<file path="config.mk">
export PLATFORM = asap7
export DESIGN_NAME = head_seq_flat
export DESIGN_NICKNAME = d
export VERILOG_FILES = /design/src/rtl/head_seq_if.sv /design/src/rtl/head_seq.sv /design/src/flat_wrapper.sv
export SDC_FILE = /design/constraint.sdc
export NUM_CORES = 1
export LEC_CHECK = 0
export BUFFER_PORTS_ARGS = -buffer_cell BUFx2_ASAP7_75t_R
export CORE_UTILIZATION = 45
export CORNER = BC
export CTS_CLUSTER_SIZE = 16
export DETAILED_ROUTE_END_ITERATION = 10
export HOLD_SLACK_MARGIN = 8.0
export MAX_ROUTING_LAYER = M5
export PLACE_DENSITY = 0.73
export SYNTH_ARGS = -nofsm -noshare
export SYNTH_HDL_FRONTEND = slang
export SYNTH_SLANG_ARGS = --single-unit
</file>
<file path="constraint.sdc">
# times in ps, capacitances in fF
create_clock -name clk -period 211 [get_ports clk]
set_input_delay 0 -clock clk [delete_from_list [all_inputs] [get_ports clk]]
set_output_delay 0 -clock clk [all_outputs]
set_load 5 [all_outputs]
</file>
<file path="src/rtl/head_seq_if.sv">
// rtl/head_seq_if.sv - signal bundle between head_seq and its memories, operand buffers and engine
interface head_seq_if #(
  parameter int N   = 4,
  parameter int DW  = 16,
  parameter int IAW = 8,
  parameter int WAW = 10
);
  localparam int RW = (N > 1) ? $clog2(N) : 1;

  // control / status
  logic           start;
  logic           busy;
  logic           done;
  logic           err;
  logic [IAW-1:0] pc;

  // instruction memory read port
  logic [IAW-1:0] i_addr;
  logic [15:0]    i_data;

  // weight memory port
  logic [WAW-1:0] w_addr;
  logic [DW-1:0]  w_rdata;
  logic [DW-1:0]  w_wdata;
  logic           w_we;

  // operand buffer write port
  logic           ld_lef;
  logic           ld_rig;
  logic [RW-1:0]  ld_row;
  logic [RW-1:0]  ld_col;
  logic [DW-1:0]  ld_data;

  // matrix engine
  logic           mul_start;
  logic           mul_done;
  logic [RW-1:0]  res_row;
  logic [RW-1:0]  res_col;
  logic [DW-1:0]  res_data;

  modport master (
    input  start, i_data, w_rdata, mul_done, res_data,
    output busy, done, err, pc, i_addr, w_addr, w_wdata, w_we,
           ld_lef, ld_rig, ld_row, ld_col, ld_data, mul_start, res_row, res_col
  );

  modport slave (
    output start, i_data, w_rdata, mul_done, res_data,
    input  busy, done, err, pc, i_addr, w_addr, w_wdata, w_we,
           ld_lef, ld_rig, ld_row, ld_col, ld_data, mul_start, res_row, res_col
  );
endinterface

</file>
<file path="src/rtl/head_seq.sv">
// rtl/head_seq.sv - instruction sequencer: fetch/decode, tile load/store, engine launch, one-level loop
module head_seq #(
  parameter int N   = 4,
  parameter int DW  = 16,
  parameter int IAW = 8,
  parameter int WAW = 10
) (
  input  logic      clk,
  input  logic      rst,
  head_seq_if.master bus
);
  localparam int NN = N * N;
  localparam int CW = $clog2(NN + 1);
  localparam int RW = (N > 1) ? $clog2(N) : 1;

  localparam logic [3:0] OP_HALT = 4'h0;
  localparam logic [3:0] OP_LDL  = 4'h1;
  localparam logic [3:0] OP_LDR  = 4'h2;
  localparam logic [3:0] OP_MUL  = 4'h3;
  localparam logic [3:0] OP_STO  = 4'h4;
  localparam logic [3:0] OP_LPS  = 4'h5;
  localparam logic [3:0] OP_LPE  = 4'h6;
  localparam logic [3:0] OP_NOP  = 4'h7;

  typedef enum logic [2:0] {
    S_IDLE, S_FETCH, S_DECODE, S_LOAD, S_MUL, S_STORE, S_DONE, S_ERR
  } state_t;

  state_t         state_q, state_d;
  logic [CW-1:0]  cnt_q, cnt_d;
  logic [IAW-1:0] pc_q, pc_d;
  logic [WAW-1:0] base_q, base_d;
  logic           right_q, right_d;
  logic           err_q, err_d;
  logic           loop_act_q, loop_act_d;
  logic [IAW-1:0] loop_pc_q, loop_pc_d;
  logic [11:0]    loop_cnt_q, loop_cnt_d;

  logic [3:0]     op;
  logic [11:0]    arg;
  logic [IAW-1:0] pc_inc;
  logic [WAW-1:0] base_w;
  logic [CW-1:0]  ld_idx;
  logic [WAW-1:0] elem_addr;

  assign op        = bus.i_data[3:0];
  assign arg       = bus.i_data[15:4];
  assign pc_inc    = pc_q + IAW'(1);
  // Tile base wraps naturally by truncating to the weight address width.
  assign base_w    = WAW'(32'(arg) * 32'(NN));
  // Load strobes trail the read address by one cycle, so they report the previous index.
  assign ld_idx    = cnt_q - CW'(1);
  assign elem_addr = base_q + WAW'(cnt_q);

  // State and datapath registers; reset aborts any tile transfer immediately.
  always_ff @(posedge clk) begin
    if (rst) begin
      state_q    <= S_IDLE;
      cnt_q      <= '0;
      pc_q       <= '0;
      base_q     <= '0;
      right_q    <= 1'b0;
      err_q      <= 1'b0;
      loop_act_q <= 1'b0;
      loop_pc_q  <= '0;
      loop_cnt_q <= '0;
    end else begin
      state_q    <= state_d;
      cnt_q      <= cnt_d;
      pc_q       <= pc_d;
      base_q     <= base_d;
      right_q    <= right_d;
      err_q      <= err_d;
      loop_act_q <= loop_act_d;
      loop_pc_q  <= loop_pc_d;
      loop_cnt_q <= loop_cnt_d;
    end
  end

  // Next state: dispatch on the decoded opcode and sequence the per-state counters.
  always_comb begin
    state_d    = state_q;
    cnt_d      = cnt_q;
    pc_d       = pc_q;
    base_d     = base_q;
    right_d    = right_q;
    err_d      = err_q;
    loop_act_d = loop_act_q;
    loop_pc_d  = loop_pc_q;
    loop_cnt_d = loop_cnt_q;
    case (state_q)
      S_IDLE: begin
        if (bus.start) begin
          state_d    = S_FETCH;
          pc_d       = '0;
          cnt_d      = '0;
          err_d      = 1'b0;
          loop_act_d = 1'b0;
          loop_pc_d  = '0;
          loop_cnt_d = '0;
        end
      end
      S_FETCH: state_d = S_DECODE;
      S_DECODE: begin
        base_d = base_w;
        cnt_d  = '0;
        case (op)
          OP_HALT: state_d = S_DONE;
          OP_LDL, OP_LDR: begin
            state_d = S_LOAD;
            right_d = (op == OP_LDR);
          end
          OP_MUL: state_d = S_MUL;
          OP_STO: state_d = S_STORE;
          OP_LPS: begin
            if (loop_act_q) begin
              state_d = S_ERR;
              err_d   = 1'b1;
            end else begin
              state_d    = S_FETCH;
              loop_act_d = 1'b1;
              loop_pc_d  = pc_inc;
              loop_cnt_d = (arg == 12'd0) ? 12'd1 : arg;
              pc_d       = pc_inc;
            end
          end
          OP_LPE: begin
            state_d = S_FETCH;
            if (loop_act_q && (loop_cnt_q > 12'd1)) begin
              loop_cnt_d = loop_cnt_q - 12'd1;
              pc_d       = loop_pc_q;
            end else begin
              loop_act_d = 1'b0;
              loop_cnt_d = '0;
              pc_d       = pc_inc;
            end
          end
          OP_NOP: begin
            state_d = S_FETCH;
            pc_d    = pc_inc;
          end
          default: begin
            state_d = S_ERR;
            err_d   = 1'b1;
          end
        endcase
      end
      S_LOAD: begin
        if (cnt_q == CW'(NN)) begin
          state_d = S_FETCH;
          cnt_d   = '0;
          pc_d    = pc_inc;
        end else begin
          cnt_d = cnt_q + CW'(1);
        end
      end
      S_MUL: begin
        // cnt_q marks the launch cycle so a stale done in that cycle is ignored.
        if (cnt_q == '0) begin
          cnt_d = CW'(1);
        end else if (bus.mul_done) begin
          state_d = S_FETCH;
          cnt_d   = '0;
          pc_d    = pc_inc;
        end
      end
      S_STORE: begin
        if (cnt_q == CW'(NN - 1)) begin
          state_d = S_FETCH;
          cnt_d   = '0;
          pc_d    = pc_inc;
        end else begin
          cnt_d = cnt_q + CW'(1);
        end
      end
      S_DONE:  state_d = S_IDLE;
      S_ERR:   state_d = S_IDLE;
      default: state_d = S_IDLE;
    endcase
  end

  // Outputs: strobes, addresses and data decoded from state and counter, zero when idle.
  always_comb begin
    bus.busy      = (state_q != S_IDLE);
    bus.done      = (state_q == S_DONE);
    bus.err       = err_q;
    bus.pc        = pc_q;
    bus.i_addr    = pc_q;
    bus.w_addr    = '0;
    bus.w_wdata   = {DW{1'b0}};
    bus.w_we      = 1'b0;
    bus.ld_lef    = 1'b0;
    bus.ld_rig    = 1'b0;
    bus.ld_row    = '0;
    bus.ld_col    = '0;
    bus.ld_data   = {DW{1'b0}};
    bus.mul_start = 1'b0;
    bus.res_row   = '0;
    bus.res_col   = '0;
    case (state_q)
      S_LOAD: begin
        if (cnt_q != CW'(NN)) begin
          bus.w_addr = elem_addr;
        end
        if (cnt_q != '0) begin
          bus.ld_lef  = ~right_q;
          bus.ld_rig  = right_q;
          bus.ld_row  = RW'(ld_idx / CW'(N));
          bus.ld_col  = RW'(ld_idx % CW'(N));
          bus.ld_data = bus.w_rdata;
        end
      end
      S_MUL: begin
        bus.mul_start = (cnt_q == '0);
      end
      S_STORE: begin
        bus.res_row = RW'(cnt_q / CW'(N));
        bus.res_col = RW'(cnt_q % CW'(N));
        bus.w_addr  = elem_addr;
        bus.w_wdata = bus.res_data;
        bus.w_we    = 1'b1;
      end
      default: ;
    endcase
  end
endmodule

</file>
<file path="src/flat_wrapper.sv">
// flat-port wrapper written by rule: the top's interface ports become plain ports
module head_seq_flat 
#(
  parameter int N   = 4,
  parameter int DW  = 16,
  parameter int IAW = 8,
  parameter int WAW = 10
)
  (clk, rst, bus_start, bus_i_data, bus_w_rdata, bus_mul_done, bus_res_data, bus_busy, bus_done, bus_err, bus_pc, bus_i_addr, bus_w_addr, bus_w_wdata, bus_w_we, bus_ld_lef, bus_ld_rig, bus_ld_row, bus_ld_col, bus_ld_data, bus_mul_start, bus_res_row, bus_res_col);
  head_seq_if #(.N(N), .DW(DW), .IAW(IAW), .WAW(WAW)) bus_i ();
  input  logic clk;
  input  logic rst;
  input wire logic [$bits(bus_i.start)-1:0] bus_start;
  input wire logic [$bits(bus_i.i_data)-1:0] bus_i_data;
  input wire logic [$bits(bus_i.w_rdata)-1:0] bus_w_rdata;
  input wire logic [$bits(bus_i.mul_done)-1:0] bus_mul_done;
  input wire logic [$bits(bus_i.res_data)-1:0] bus_res_data;
  output wire logic [$bits(bus_i.busy)-1:0] bus_busy;
  output wire logic [$bits(bus_i.done)-1:0] bus_done;
  output wire logic [$bits(bus_i.err)-1:0] bus_err;
  output wire logic [$bits(bus_i.pc)-1:0] bus_pc;
  output wire logic [$bits(bus_i.i_addr)-1:0] bus_i_addr;
  output wire logic [$bits(bus_i.w_addr)-1:0] bus_w_addr;
  output wire logic [$bits(bus_i.w_wdata)-1:0] bus_w_wdata;
  output wire logic [$bits(bus_i.w_we)-1:0] bus_w_we;
  output wire logic [$bits(bus_i.ld_lef)-1:0] bus_ld_lef;
  output wire logic [$bits(bus_i.ld_rig)-1:0] bus_ld_rig;
  output wire logic [$bits(bus_i.ld_row)-1:0] bus_ld_row;
  output wire logic [$bits(bus_i.ld_col)-1:0] bus_ld_col;
  output wire logic [$bits(bus_i.ld_data)-1:0] bus_ld_data;
  output wire logic [$bits(bus_i.mul_start)-1:0] bus_mul_start;
  output wire logic [$bits(bus_i.res_row)-1:0] bus_res_row;
  output wire logic [$bits(bus_i.res_col)-1:0] bus_res_col;
  assign bus_i.start = bus_start;
  assign bus_i.i_data = bus_i_data;
  assign bus_i.w_rdata = bus_w_rdata;
  assign bus_i.mul_done = bus_mul_done;
  assign bus_i.res_data = bus_res_data;
  assign bus_busy = bus_i.busy;
  assign bus_done = bus_i.done;
  assign bus_err = bus_i.err;
  assign bus_pc = bus_i.pc;
  assign bus_i_addr = bus_i.i_addr;
  assign bus_w_addr = bus_i.w_addr;
  assign bus_w_wdata = bus_i.w_wdata;
  assign bus_w_we = bus_i.w_we;
  assign bus_ld_lef = bus_i.ld_lef;
  assign bus_ld_rig = bus_i.ld_rig;
  assign bus_ld_row = bus_i.ld_row;
  assign bus_ld_col = bus_i.ld_col;
  assign bus_ld_data = bus_i.ld_data;
  assign bus_mul_start = bus_i.mul_start;
  assign bus_res_row = bus_i.res_row;
  assign bus_res_col = bus_i.res_col;
  head_seq #(.N(N), .DW(DW), .IAW(IAW), .WAW(WAW)) u_core (.clk(clk), .rst(rst), .bus(bus_i));
endmodule
</file>
Word level (Yosys, flattened, before mapping)
Cells that the tools add are included.
- add/subtract/negate cells: 5
- $lt $le $gt $ge: 1
- eq/ne operators: 31
- mux-type cells: 55
- bitwise operators: 1
- reduce and logical (&&, ||, !) cells: 21
- operators with widths (kind ; number):
    2-to-1 mux 8 bit ; 8
    2-to-1 mux 12 bit ; 4
    2-to-1 mux 16 bit ; 3
    case mux 12 bit (2 select lines) ; 2
    case mux 8 bit (5 select lines) ; 1
    2-to-1 mux 5 bit ; 5
    case mux 5 bit (5 select lines) ; 1
    case mux 8 bit (3 select lines) ; 1
    case mux 3 bit (7 select lines) ; 1
    case mux 10 bit (2 select lines) ; 1
    2-to-1 mux 3 bit ; 6
    case mux 3 bit (6 select lines) ; 1
    == test 4 x 3 -> 1 bit, second input constant ; 4
    case mux 8 bit (2 select lines) ; 1
    AND reduction 4 bit ; 4
    == test 3 bit, second input constant ; 4
    greater-than comparator 12 x 1 -> 1 bit, second input constant ; 1
    zero test 12 bit ; 1
    2-to-1 mux 2 bit ; 6
    inequality test 2 bit, second input constant ; 6
    subtractor 12 x 1 -> 12 bit, second input constant ; 1
    adder 10 x 5 -> 10 bit ; 1
    2-to-1 mux 10 bit ; 1
    nonzero test 5 bit ; 2
    29 further kinds ; 48
- bits in registers: 45
- bits of input ports: 52
- output and inout bits: 73
- logic and storage cells: 123

Longest topological paths before layout
Gate-level depths: netlist of the first run.
- word-level depth: 5
- gate-level depth with buffers: 8

Worst setup path before layout of the first run
OpenSTA, ideal clock, no wires.
- path kind: flip-flop to flip-flop
- from: reg u_core.state_q[1]
- to: reg u_core.pc_q[1], in the netlist u_core.bus.i_addr[1]
- data arrival time: 196.4 ps
- data required time: 200.9 ps
- slack: 4.5 ps
- stages on the path, launching flop included: 8
- buffers on the path: 2
- path through: DFFHQNx1 -> INVx2 -> BUFx6f -> AND3x4 -> BUFx6f -> AOI211x1 -> OA21x2 -> OA211x2
- longest elaborated chain between the ends: 3
- elaborated cells on any way between the ends: 15
- classes of those cells: eq/ne: 11; mux: 1; reduce/logical: 3
- RTL lines (item ; line ; RTL):
    from (decl) ; head_seq.sv:29 ; state_t state_q, state_d;
    from (signal assigned) ; head_seq.sv:68 ; state_q <= state_d;
    == test 3 x 2 -> 1 bit, or another cell as far along ; head_seq.sv:91 ; case (state_q)
    inequality test 4 x 3 -> 1 bit (no line), or another cell as far along ; n/a ;
    AND reduction 8 bit (no line) ; n/a ;
    to (signal assigned) ; head_seq.sv:70 ; pc_q <= pc_d;
    to (decl) ; head_seq.sv:31 ; logic [IAW-1:0] pc_q, pc_d;
Several ways; a longest one is shown, not always the timed one.
A chain may end at the register's enable or synchronous reset.

Worst setup path after layout of the first run
- from: reg u_core.cnt_q[4]
- to: out bus_w_addr[9]
- longest elaborated chain between the ends: 3
- elaborated cells on any way between the ends: 4
- classes of those cells: add/sub: 1; eq/ne: 1; mux: 2
- RTL lines (item ; line ; RTL):
    from (decl) ; head_seq.sv:30 ; logic [CW-1:0] cnt_q, cnt_d;
    from (signal assigned) ; head_seq.sv:69 ; cnt_q <= cnt_d;
    adder 10 x 5 -> 10 bit or inequality test 5 bit (tied branches) ; head_seq.sv:53, head_seq.sv:202 ;
    2-to-1 mux 10 bit ; head_seq.sv:202 ; if (cnt_q != CW'(NN)) begin
    case mux 10 bit (2 select lines) (*) ; head_seq.sv:200 ; case (state_q)
    to (decl) ; flat_wrapper.sv:23 ; output wire logic [$bits(bus_i.w_addr)-1:0] bus_w_addr;
Mark *: on every way between the ends. The rest lies on a longest branch, timed or not.

==> results of run 1 <==
[cell usage in the layout (no fill, tap or decap), types with 9 or more instances in the layout]
cell                    n
AO32x1_ASAP7_75t_R     21
OR4x1_ASAP7_75t_R      12
OA21x2_ASAP7_75t_R     16
AND4x1_ASAP7_75t_R     19
AND2x2_ASAP7_75t_R     36
BUFx2_ASAP7_75t_R     167
DFFHQNx1_ASAP7_75t_R   43
OAI21x1_ASAP7_75t_R     9
BUFx3_ASAP7_75t_R      57
INVx1_ASAP7_75t_R      37
NOR2x1_ASAP7_75t_R     19
OR3x1_ASAP7_75t_R      23
AND3x1_ASAP7_75t_R     42
NAND2x1_ASAP7_75t_R    19
XNOR2x2_ASAP7_75t_R    10
AO21x1_ASAP7_75t_R     20
OA211x2_ASAP7_75t_R    19
[cells by family (layout without fill, tap and decap cells)]
kind of cell           after synthesis  in the layout  synth area share (%)
buffers and inverters               88            280                 10.33
XOR/XNOR                            14             14                 4.255
flip-flops                          45             45                 24.87
AO/OA/AOI/OAI                      113            113                 26.47
AND/OR/NAND/NOR                    191            192                 34.07
[how the worst max path moves through the flow]
stage | from | end | slack, ps | cells after the start
6_report | u_core.cnt_q[4] | bus_w_addr[9] | 0.7 | 6
5_1_grt | u_core.cnt_q[4] | bus_w_addr[9] | -5 | 6
4_1_cts | u_core.cnt_q[1] | bus_w_addr[7] | -0.2 | 6
3_5_place_dp | u_core.state_q[1] | u_core.bus.i_addr[4] | 12 | 5
3_3_place_gp | u_core.state_q[1] | u_core.bus.i_addr[4] | 15 | 5
2_1_floorplan | u_core.state_q[1] | u_core.bus.i_addr[1] | 5 | 7
[final cells by class]
type | count | area, um^2
clock buffer | 6 | 0.9477
clock inverter | 2 | 0.1750
fill | 575 | 42.49
inverter | 42 | 1.910
multi-input combinational | 319 | 34.74
sequential | 45 | 13.15
tap | 78 | 2.274
timing repair buffer | 230 | 18.04
[where the power goes]
part           switching, mW  total [mW]  internal [mW]
Combinational          0.530        1.00          0.472
Clock                  0.122       0.248          0.127
Sequential            0.0573       0.466          0.409
Total                  0.709        1.72           1.01
[registers in the layout, indices dropped and copies added, names as in the netlist]
signal             cells
u_core.loop_cnt_q     12
u_core.bus.i_addr      8
u_core.loop_pc_q       8
u_core.base_q          6
u_core.cnt_q           5
u_core.state_q         3
u_core.bus.err         1
u_core.loop_act_q      1
u_core.right_q         1
[metrics by stage]
| stage | setup slack, ps | hold slack, ps | std cells |
|---|---|---|---|
| after floorplan | 4.534 | 11.08 | 451 |
| final | 0.7447 | 8.388 | 722 |
| after global placement | 14.67 | 24.21 | 641 |
| after global routing | -4.503 | 9.047 | 722 |
| after CTS | -0.2189 | 8.094 | 714 |
| after detailed placement | 11.61 | 24.44 | 641 |
[worst reg2reg max path: stages, from the launching register on]
cell and delay, ps:
DFFHQNx1_ASAP7_75t_R 47, INVx1_ASAP7_75t_R 13, BUFx3_ASAP7_75t_R 20, OR3x2_ASAP7_75t_R 34, OR5x1_ASAP7_75t_R 35, BUFx2_ASAP7_75t_R 15
OA21x2_ASAP7_75t_R 12, BUFx2_ASAP7_75t_R 14, NOR2x1_ASAP7_75t_R 6
[per-layer routing]
| layer | GRT usage (%) | vias up | share of wire, % | wire (um) |
|---|---|---|---|---|
| M1 | - | 2010 | - | - |
| M2 | 22.80 | 2719 | 38 | 535 |
| M3 | 20.58 | 352 | 48 | 686 |
| M4 | 2.526 | 42 | 12 | 165 |
| M5 | 2.157 | 0 | 2.1 | 30 |
| M6 | - | 0 | 0 | 0 |
| M7 | - | - | 0 | 0 |
[timing repair]
item	CTS	global route
endpoints found under the setup margin	52	35
pin swaps	5	7
setup buffers	14	9
hold buffers	51	0
cloned	0	1
gates resized for setup	15	10
endpoints found under the hold margin	27	0
==> qor.txt, run 1 <==
OUTCOME
------------------------------------------------------------------------------------
Status ................................................................ finished, final reports clean

SYNTH
------------------------------------------------------------------------------------
Total of flip-flops plus latches after synthesis ......................           45
Sequential area share after synthesis .................................       24.87%
Leading cell type by number of instances after synthesis .............. DFFHQNx1_ASAP7_75t_R
Async S/R FF share, synth .............................................           0%
Synthesized area per cell .............................................  0.1170 um^2
Top FF cell, synth .................................................... DFFHQNx1_ASAP7_75t_R
Main area contributors after synthesis ................................ DFFHQNx1_ASAP7_75t_R, AND3x1_ASAP7_75t_R, AND2x2_ASAP7_75t_R, BUFx2_ASAP7_75t_R, AO32x1_ASAP7_75t_R
Number of different library cells in the post-synthesis netlist .......           38
Number of cells produced by synthesis .................................          451
Share of the synthesized area in the top cell type ....................       24.87%
Post-synth top cells .................................................. DFFHQNx1_ASAP7_75t_R, AND3x1_ASAP7_75t_R, INVx1_ASAP7_75t_R
Yosys warning count ...................................................            1
Post-Syn Nets .........................................................          503
Cell Area, Synth ......................................................   52.77 um^2
Leading area contributor after synthesis .............................. DFFHQNx1_ASAP7_75t_R

CRITICAL PATH
------------------------------------------------------------------------------------
R2r setup slk .........................................................         6 ps
Worst r2r dst ......................................................... u_core.right_q
Crit path largest cell delay ..........................................        48 ps
Maximum net fanout on the critical path ...............................            3
Nature of the critical path startpoint ................................    flip-flop
R2R depth .............................................................            8
Launch instance of the worst register-to-register path ................ u_core.state_q[0]
Sequence of cells on the critical path ................................ OR3x1, OR2x2, OR3x1, XOR2x2, AND2x4, BUFx6f
Count of buffering cells on the critical path with inverters included .            1
Element type at the critical path end .................................   output pin
Worst endpoint data arrival time ......................................       210 ps
CP Data Required Time .................................................       211 ps
Most common cell type on the critical path ............................ OR3x1_ASAP7_75t_R
Cell class contributing the biggest share of worst-path delay ......... simple AND/OR/NAND/NOR gates
Critical path start-end classification ................................ flip-flop to output pin
Cell type of the slowest stage on the worst timing path ............... DFFHQNx2_ASAP7_75t_R

HOLD PATH
------------------------------------------------------------------------------------
Startpoint of the most critical hold path ............................. bus_i_data[12]
Hold Path Cell Cnt ....................................................            5
Endpoint, Worst Hold .................................................. u_core.loop_cnt_q[8]
Class of the tightest hold or removal check ........................... input port to flip-flop

RUN
------------------------------------------------------------------------------------
Maximum Capacitance Violations ........................................            0

FLOORPLANNING
------------------------------------------------------------------------------------
Core area .............................................................   113.7 um^2
Die area ..............................................................   164.6 um^2
Total I/O pin count ...................................................          125
Die span in y .........................................................     12.83 um
Chip Width ............................................................     12.83 um
Row cnt ...............................................................           39
Starting utilization of the core area .................................       46.40%

FINAL LAYOUT
------------------------------------------------------------------------------------
Design area ...........................................................   71.24 um^2
Antenna Diode Count ...................................................            0
Share of layout cells above drive strength 1 ..........................       54.97%
Final net count .......................................................          695
Utilization after layout ..............................................       62.64%
Relative area change from synthesis to final layout ...................       35.01%

ROUTING
------------------------------------------------------------------------------------
DRC Markers ...........................................................            0
DRC violation total after the first TritonRoute iteration .............          164
Average via count per standard cell ...................................        7.096
Number of iterations in the first detailed-routing pass ...............            4
Overall via count from detail_route ...................................         5123
Wire per inst .........................................................     1.964 um
Number of routed nets with antenna violations .........................            0
Total routed wirelength ...............................................      1418 um

PLACE
------------------------------------------------------------------------------------
Cell area after placement .............................................   63.64 um^2
IO buf count ..........................................................          124
Routability congestion estimate .......................................       0.5999
Final HPWL DP .........................................................      1043 um

GLOBAL ROUTING
------------------------------------------------------------------------------------
Global-route wire length before repair ................................      2203 um
Total Routing Usage GR ................................................       12.94%
Total congestion overflow after global routing ........................            0
Largest net degree at the start of global routing .....................           38
Vias in the first global route ........................................         4629

STA
------------------------------------------------------------------------------------
Total negative slack for setup checks .................................         0 ps
Final number of hold-violating endpoints ..............................            0
Unrepaired setup endpoints after global routing .......................          yes
Ratio of final minimum period to clock period .........................       99.65%
Minimum clock period ..................................................     210.3 ps
Number of slew-limit violations in the final report ...................            0
Worst rel slew slack ..................................................       80.10%
Fmax ..................................................................     4756 MHz
Slew at the pin closest to its max-slew limit .........................     63.67 ps
Setup violators final .................................................            0
Clk_skew ..............................................................     3.404 ps

CLOCK TREE
------------------------------------------------------------------------------------
Worst-path clk slew ...................................................        22 ps
Master cell of the clock root buffer .................................. BUFx4_ASAP7_75t_R
H-Tree Level Count ....................................................            2
Bufs on Longest Clock Path ............................................            2
Clock sink total ......................................................           45
TritonCTS clock tree ..................................................        built
Number of buffers created by CTS ......................................            5
Clk Latency, worst-skew pair ..........................................        45 ps

POWER AND IR DROP
------------------------------------------------------------------------------------
Power Dens Cells ...................................................... 24100 nW/um^2
Total Power ...........................................................     1.717 mW
LEAKAGE ...............................................................     50.31 nW
Maximum resistive drop on vdd .........................................    0.01148 V

(Power assumes the default switching activity.)
==> run 2, diff against run 1 <==
- CORE_MARGIN: unset -> 2.5
- CTS_BUF_LIST: unset -> BUFx4_ASAP7_75t_R
- clock period: 211 -> 190 ps (I/O delays scaled with it)
==> run 2 against run 1 <==
  * The run now ends with negative setup slack unresolved
  * First-iteration DRC count is 1.2% lower
  * Non-clock buffer count is 44 higher
  * Core utilization is 8.0 points higher
  * Wire length is 26% higher
  * Largest cell class unchanged
  * Largest power group unchanged
  * Highest routed layer unchanged
==> qor.txt, run 2 (synthesized netlist as in run 1, its figures left out) <==
STA
----------------------------------------------------------------------------
Worst rel slew slack ..........................................       79.02%
Ratio of final minimum period to clock period .................       110.2%
Final Hold Slack ..............................................     7.369 ps
Setup ws final ................................................    -19.32 ps
Final number of hold-violating endpoints ......................            0
Number of slew-limit violations in the final report ...........            0
Fmax ..........................................................     4777 MHz
Slew at the pin closest to its max-slew limit .................     67.15 ps
Clk_skew ......................................................     3.356 ps
Unrepaired setup endpoints after global routing ...............          yes
Setup violators final .........................................           63
Total negative slack for setup checks .........................    -718.8 ps
Minimum clock period ..........................................     209.3 ps

FINAL LAYOUT
----------------------------------------------------------------------------
Most flops, register .......................................... u_core.loop_cnt_q
Share of layout cells above drive strength 1 ..................       58.87%
Final net count ...............................................          739
Number of flip-flops under the largest register name ..........           12
Relative area change from synthesis to final layout ...........       51.53%
Top library cells by usage in the layout, fill and taps aside . BUFx2_ASAP7_75t_R, BUFx3_ASAP7_75t_R, DFFHQNx1_ASAP7_75t_R, BUFx6f_ASAP7_75t_R, AND3x1_ASAP7_75t_R
Most common cell after layout, fill and taps aside ............ BUFx2_ASAP7_75t_R
# fillers .....................................................          533
Antenna Diode Count ...........................................            0

FLOORPLANNING
----------------------------------------------------------------------------
Core area .....................................................   113.2 um^2
Row cnt .......................................................           39
Die span in y .................................................     15.83 um
Chip Width ....................................................     15.83 um
Total I/O pin count ...........................................          125
Starting utilization of the core area .........................       46.63%
Die area ......................................................   250.5 um^2

HOLD PATH
----------------------------------------------------------------------------
Endpoint, Worst Hold .......................................... u_core.loop_cnt_q[6]
Hold Path Cell Cnt ............................................            5
Class of the tightest hold or removal check ................... input port to flip-flop
Startpoint of the most critical hold path ..................... bus_i_data[10]

ROUTING
----------------------------------------------------------------------------
Number of routed nets with antenna violations .................            0
Average via count per standard cell ...........................        7.076
M4 wire len ...................................................       216 um
Overall via count from detail_route ...........................         5420
Total routed wirelength .......................................      1782 um
Routed length on M2 ...........................................       678 um
Wire per inst .................................................     2.326 um
Top sig layer .................................................           M5
M3 WL .........................................................       828 um
Number of iterations in the first detailed-routing pass .......            4
DRC Markers ...................................................            0
DRC violation total after the first TritonRoute iteration .....          162

CRITICAL PATH
----------------------------------------------------------------------------
Worst r2r dst ................................................. u_core.bus.i_addr[5]
Maximum net fanout on the critical path .......................            3
R2R depth .....................................................            7
Crit path largest cell delay ..................................        44 ps
Nature of the critical path startpoint ........................    flip-flop
Most common cell type on the critical path .................... OR3x1_ASAP7_75t_R
Launch instance of the worst register-to-register path ........ u_core.cnt_q[0]
Worst endpoint data arrival time ..............................       209 ps
R2r setup slk .................................................       -18 ps
CP Data Required Time .........................................       190 ps
Cell type of the slowest stage on the worst timing path ....... DFFHQNx1_ASAP7_75t_R
Sequence of cells on the critical path ........................ OR3x1, OR2x2, OR3x1, XOR2x2, AND2x4, BUFx6f
Element type at the critical path end .........................   output pin
Critical path start-end classification ........................ flip-flop to output pin

POWER AND IR DROP
----------------------------------------------------------------------------
Fraction of power spent switching nets ........................       41.91%
Maximum resistive drop on vdd .................................    0.01303 V
Cell-internal power ...........................................     1.158 mW
Power Dens Cells .............................................. 24920 nW/um^2
Total Power ...................................................     1.993 mW
Switching Power ...............................................     835.1 uW
LEAKAGE .......................................................     63.73 nW
Fraction of power consumed by the clock network ...............        10.8%
Portion of total power attributed to combinational logic ......        63.4%
Register share of total power .................................        25.7%

CLOCK TREE
----------------------------------------------------------------------------
Clk Latency, worst-skew pair ..................................        45 ps
Bufs on Longest Clock Path ....................................            2
Worst-path clk slew ...........................................        24 ps
Number of buffers created by CTS ..............................            5
TritonCTS clock tree ..........................................        built
H-Tree Level Count ............................................            2
Clock sink total ..............................................           45
Master cell of the clock root buffer .......................... BUFx4_ASAP7_75t_R

GLOBAL ROUTING
----------------------------------------------------------------------------
Global-route wire length before repair ........................      2578 um
Largest net degree at the start of global routing .............           38
Total congestion overflow after global routing ................            0
Vias in the first global route ................................         4865
Total Routing Usage GR ........................................       10.20%

PLACE
----------------------------------------------------------------------------
Routability congestion estimate ...............................       0.6353
IO buf count ..................................................          124
Final HPWL DP .................................................      1272 um

RUN
----------------------------------------------------------------------------
Maximum Capacitance Violations ................................            0

OUTCOME
----------------------------------------------------------------------------
Violated checks ............................................... negative setup slack
Status ........................................................ finished with violations

==> run 2: critical path, delay by kind of cell (launching register included) <==
| family | cells | cell delay (ps) |
|---|---|---|
| buffers and inverters | 1 | 13 |
| and+or+nand+nor | 4 | 81 |
| DFF | 1 | 44 |
| xor gates and xnor gates | 1 | 26 |
==> run 2: metrics by stage <==
step                std cells  util, %  setup slack [ps]  cell area [um^2]
CTS                       754    67.87            -22.18             76.79
detailed placement        672    58.94            -3.366             66.69
finish                    766    70.66            -19.32             79.96
global route              766    70.66            -24.80             79.96
floorplan                 451        -            -11.15             53.04
global placement          672    58.94            0.8665             66.69
==> run 2: cell type report <==
cell class	instances	area, um^2	share of cell area, %
timing repair buffer	274	25.11	31.40
multi-input combinational	319	36.38	45.50
sequential	45	13.14	16.43
clock buffer	5	0.5103	0.6382
tap	78	2.274	2.845
inverter	42	2.041	2.553
clock inverter	3	0.5103	0.6382
==> run 2: layer usage <==
metal,vias up,global-route usage (%)
M5,0,1.928
M4,45,2.842
M7,-,-
M3,410,15.44
M6,0,-
M2,2867,17.78
M1,2098,-
==> run 2: worst max-delay path by stage <==
stage / cells past startpoint / endpoint / from / slack (ps)
after floorplan: 7 / u_core.bus.i_addr[1] / u_core.state_q[1] / -11
after global placement: 6 / u_core.bus.i_addr[6] / u_core.state_q[2] / 0.9
after detailed placement: 6 / u_core.bus.i_addr[5] / u_core.state_q[2] / -3
after CTS: 6 / bus_w_addr[9] / u_core.cnt_q[4] / -22
after global routing: 6 / bus_w_addr[9] / u_core.cnt_q[4] / -25
final: 6 / bus_w_addr[9] / u_core.cnt_q[4] / -19
==> run 2: power by group through the flow <==
stage | registers [mW] | logic (mW) | clock network, mW
final | 0.513 | 1.26 | 0.216
after global routing | 0.516 | 1.31 | 0.228
after CTS | 0.511 | 1.21 | 0.216
after detailed placement | 0.528 | 1.11 | 0
after global placement | 0.526 | 1.10 | 0
after floorplan | 0.528 | 0.869 | 0
==> run 2: what timing repair did <==
action | CTS | global route
resized for setup | 133 | 49
hold buffers | 50 | 0
hold endpoints to repair | 28 | 0
setup buffers | 19 | 14
endpoints found under the setup margin | 56 | 73
cloned | 7 | 1
pin swaps | 37 | 32
==> run 3, diff against run 2 <==
- SKIP_LAST_GASP: unset -> 1
==> run 3 against run 2 <==
  * The flow still finishes with violations (negative setup slack)
  * Sequential cell count unchanged
  * Worst setup slack got worse by 2.0 ps
  * Critical path type unchanged
  * Global-route usage decreased by 0.082 points
  * Combinational power about the same
  * Maximum frequency decreased by 0.97%
  * Count of clock-buffer cells in the layout unchanged
  * Sequential power about the same
  * Core utilization decreased by 0.88 points
==> qor.txt, run 3 (synthesized netlist as in run 1, its figures left out) <==
OUTCOME
------------------------------------------------------------------------------------
Status ................................................................ finished with violations
Violated checks ....................................................... negative setup slack

CRITICAL PATH
------------------------------------------------------------------------------------
CP Data Required Time .................................................       190 ps
Critical path start-end classification ................................ flip-flop to output pin
R2R depth .............................................................            8
Cell type of the slowest stage on the worst timing path ............... DFFHQNx1_ASAP7_75t_R
Worst r2r dst ......................................................... u_core.bus.i_addr[5]
Nature of the critical path startpoint ................................    flip-flop
Element type at the critical path end .................................   output pin
Sequence of cells on the critical path ................................ OR3x1, OR2x2, OR3x1, XOR2x2, AND2x4, BUFx6f
Launch instance of the worst register-to-register path ................ u_core.cnt_q[1]
Count of buffering cells on the critical path with inverters included .            1
Worst endpoint data arrival time ......................................       211 ps
Crit path largest cell delay ..........................................        45 ps
Maximum net fanout on the critical path ...............................            3
Most common cell type on the critical path ............................ OR3x1_ASAP7_75t_R
Cell class contributing the biggest share of worst-path delay ......... simple AND/OR/NAND/NOR gates
R2r setup slk .........................................................       -17 ps

FLOORPLANNING
------------------------------------------------------------------------------------
Chip Width ............................................................     15.83 um
Starting utilization of the core area .................................       46.63%
Die area ..............................................................   250.5 um^2
Core area .............................................................   113.2 um^2
Total I/O pin count ...................................................          125
Row cnt ...............................................................           39
Die span in y .........................................................     15.83 um

FINAL LAYOUT
------------------------------------------------------------------------------------
Utilization after layout ..............................................       69.78%
Antenna Diode Count ...................................................            0
Number of flip-flops under the largest register name ..................           12
Most common cell after layout, fill and taps aside .................... BUFx2_ASAP7_75t_R
Design area ...........................................................   78.97 um^2
Share of layout cells above drive strength 1 ..........................       58.45%
Relative area change from synthesis to final layout ...................       49.65%
Top library cells by usage in the layout, fill and taps aside ......... BUFx2_ASAP7_75t_R, BUFx3_ASAP7_75t_R, DFFHQNx1_ASAP7_75t_R, AND3x1_ASAP7_75t_R, BUFx6f_ASAP7_75t_R
Final net count .......................................................          737
Most flops, register .................................................. u_core.loop_cnt_q

STA
------------------------------------------------------------------------------------
Final Hold Slack ......................................................     7.359 ps
Worst rel slew slack ..................................................       78.82%
Setup ws final ........................................................    -21.37 ps
Minimum clock period ..................................................     211.4 ps
Unrepaired setup endpoints after global routing .......................          yes
Slew at the pin closest to its max-slew limit .........................     67.77 ps
Setup violators final .................................................           66
Number of slew-limit violations in the final report ...................            0
Total negative slack for setup checks .................................    -704.7 ps
Fmax ..................................................................     4731 MHz
Clk_skew ..............................................................     3.651 ps
Final number of hold-violating endpoints ..............................            0
Ratio of final minimum period to clock period .........................       111.2%

CLOCK TREE
------------------------------------------------------------------------------------
Worst-path clk slew ...................................................        24 ps
Number of buffers created by CTS ......................................            5
Clock sink total ......................................................           45
TritonCTS clock tree ..................................................        built
Clk Latency, worst-skew pair ..........................................        45 ps
Master cell of the clock root buffer .................................. BUFx4_ASAP7_75t_R
Bufs on Longest Clock Path ............................................            2
H-Tree Level Count ....................................................            2

GLOBAL ROUTING
------------------------------------------------------------------------------------
Total congestion overflow after global routing ........................            0
Total Routing Usage GR ................................................       10.12%
Largest net degree at the start of global routing .....................           38
Vias in the first global route ........................................         4851
Global-route wire length before repair ................................      2559 um

ROUTING
------------------------------------------------------------------------------------
Total routed wirelength ...............................................      1745 um
Number of routed nets with antenna violations .........................            0
Overall via count from detail_route ...................................         5385
DRC violation total after the first TritonRoute iteration .............          166
DRC Markers ...........................................................            0
Wire per inst .........................................................     2.284 um
Number of iterations in the first detailed-routing pass ...............            4
Average via count per standard cell ...................................        7.048

HOLD PATH
------------------------------------------------------------------------------------
Hold Path Cell Cnt ....................................................            5
Startpoint of the most critical hold path ............................. bus_i_data[10]
Class of the tightest hold or removal check ........................... input port to flip-flop
Endpoint, Worst Hold .................................................. u_core.loop_cnt_q[6]

POWER AND IR DROP
------------------------------------------------------------------------------------
Total Power ...........................................................     1.980 mW
Maximum resistive drop on vdd .........................................    0.01300 V
Power Dens Cells ...................................................... 25070 nW/um^2
LEAKAGE ...............................................................     62.24 nW

PLACE
------------------------------------------------------------------------------------
Final HPWL DP .........................................................      1272 um
IO buf count ..........................................................          124
Cell area after placement .............................................   66.69 um^2
Routability congestion estimate .......................................       0.6353

RUN
------------------------------------------------------------------------------------
Maximum Capacitance Violations ........................................            0

-- run 3: changes by cell type in the layout (fill, tap and decap cells not counted), moves of 2 or more --
| cell | before | now |
|---|---|---|
| BUFx6f_ASAP7_75t_R | 43 | 38 |
| BUFx2_ASAP7_75t_R | 118 | 122 |
| AND2x2_ASAP7_75t_R | 16 | 19 |
| AND2x4_ASAP7_75t_R | 22 | 19 |
| BUFx3_ASAP7_75t_R | 111 | 109 |
-- run 3: cell type report --
| type | instances | area [um^2] |
|---|---|---|
| timing repair buffer | 271 | 24.35 |
| clock inverter | 3 | 0.5103 |
| multi-input combinational | 320 | 36.17 |
| sequential | 45 | 13.14 |
| fill | 538 | 34.19 |
| inverter | 42 | 2.012 |
| clock buffer | 5 | 0.5103 |
| tap | 78 | 2.274 |
-- run 3: how the worst max path moves through the flow --
stage	from	end	slack (ps)	cells after the start
2_1_floorplan	u_core.state_q[1]	u_core.bus.i_addr[1]	-11	7
3_3_place_gp	u_core.state_q[2]	u_core.bus.i_addr[6]	0.9	6
3_5_place_dp	u_core.state_q[2]	u_core.bus.i_addr[5]	-3	6
4_1_cts	u_core.cnt_q[4]	bus_w_addr[9]	-22	6
5_1_grt	u_core.cnt_q[4]	bus_w_addr[9]	-26	6
6_report	u_core.cnt_q[4]	bus_w_addr[9]	-21	6
-- run 3: what timing repair did --
| action | CTS | global route |
|---|---|---|
| hold buffers | 50 | 0 |
| cloned | 7 | 2 |
| hold endpoints to repair | 28 | 0 |
| pin swaps | 30 | 22 |
| resized for setup | 115 | 48 |
| setup buffers | 19 | 11 |
| setup endpoints to repair | 56 | 73 |
-- run 3: through the flow --
step / setup WS (ps) / std cells
after global placement: 0.8665 / 672
after global routing: -25.64 / 764
after floorplan: -11.15 / 451
after detailed placement: -3.366 / 672
after CTS: -22.36 / 754
final: -21.37 / 764
-- run 3: routing by layer --
| layer | GRT usage [%] | vias to the layer above | wire length [um] |
|---|---|---|---|
| M5 | 1.928 | 0 | 60 |
| M4 | 2.700 | 50 | 220 |
| M2 | 17.62 | 2806 | 663 |
| M6 | - | 0 | 0 |
| M1 | - | 2097 | - |
| M3 | 15.41 | 432 | 801 |
| M7 | - | - | 0 |
-- run 3: worst min-delay path: cells and delay by family --
kind | cells | cell delay (ps)
AO/OA/AOI/OAI | 2 | 29
buffers and inverters | 3 | 36
-- run 3: power by group --
| part | switching (mW) | internal, mW |
|---|---|---|
| registers | 0.0581 | 0.454 |
| clock network | 0.139 | 0.0769 |
| logic | 0.633 | 0.619 |
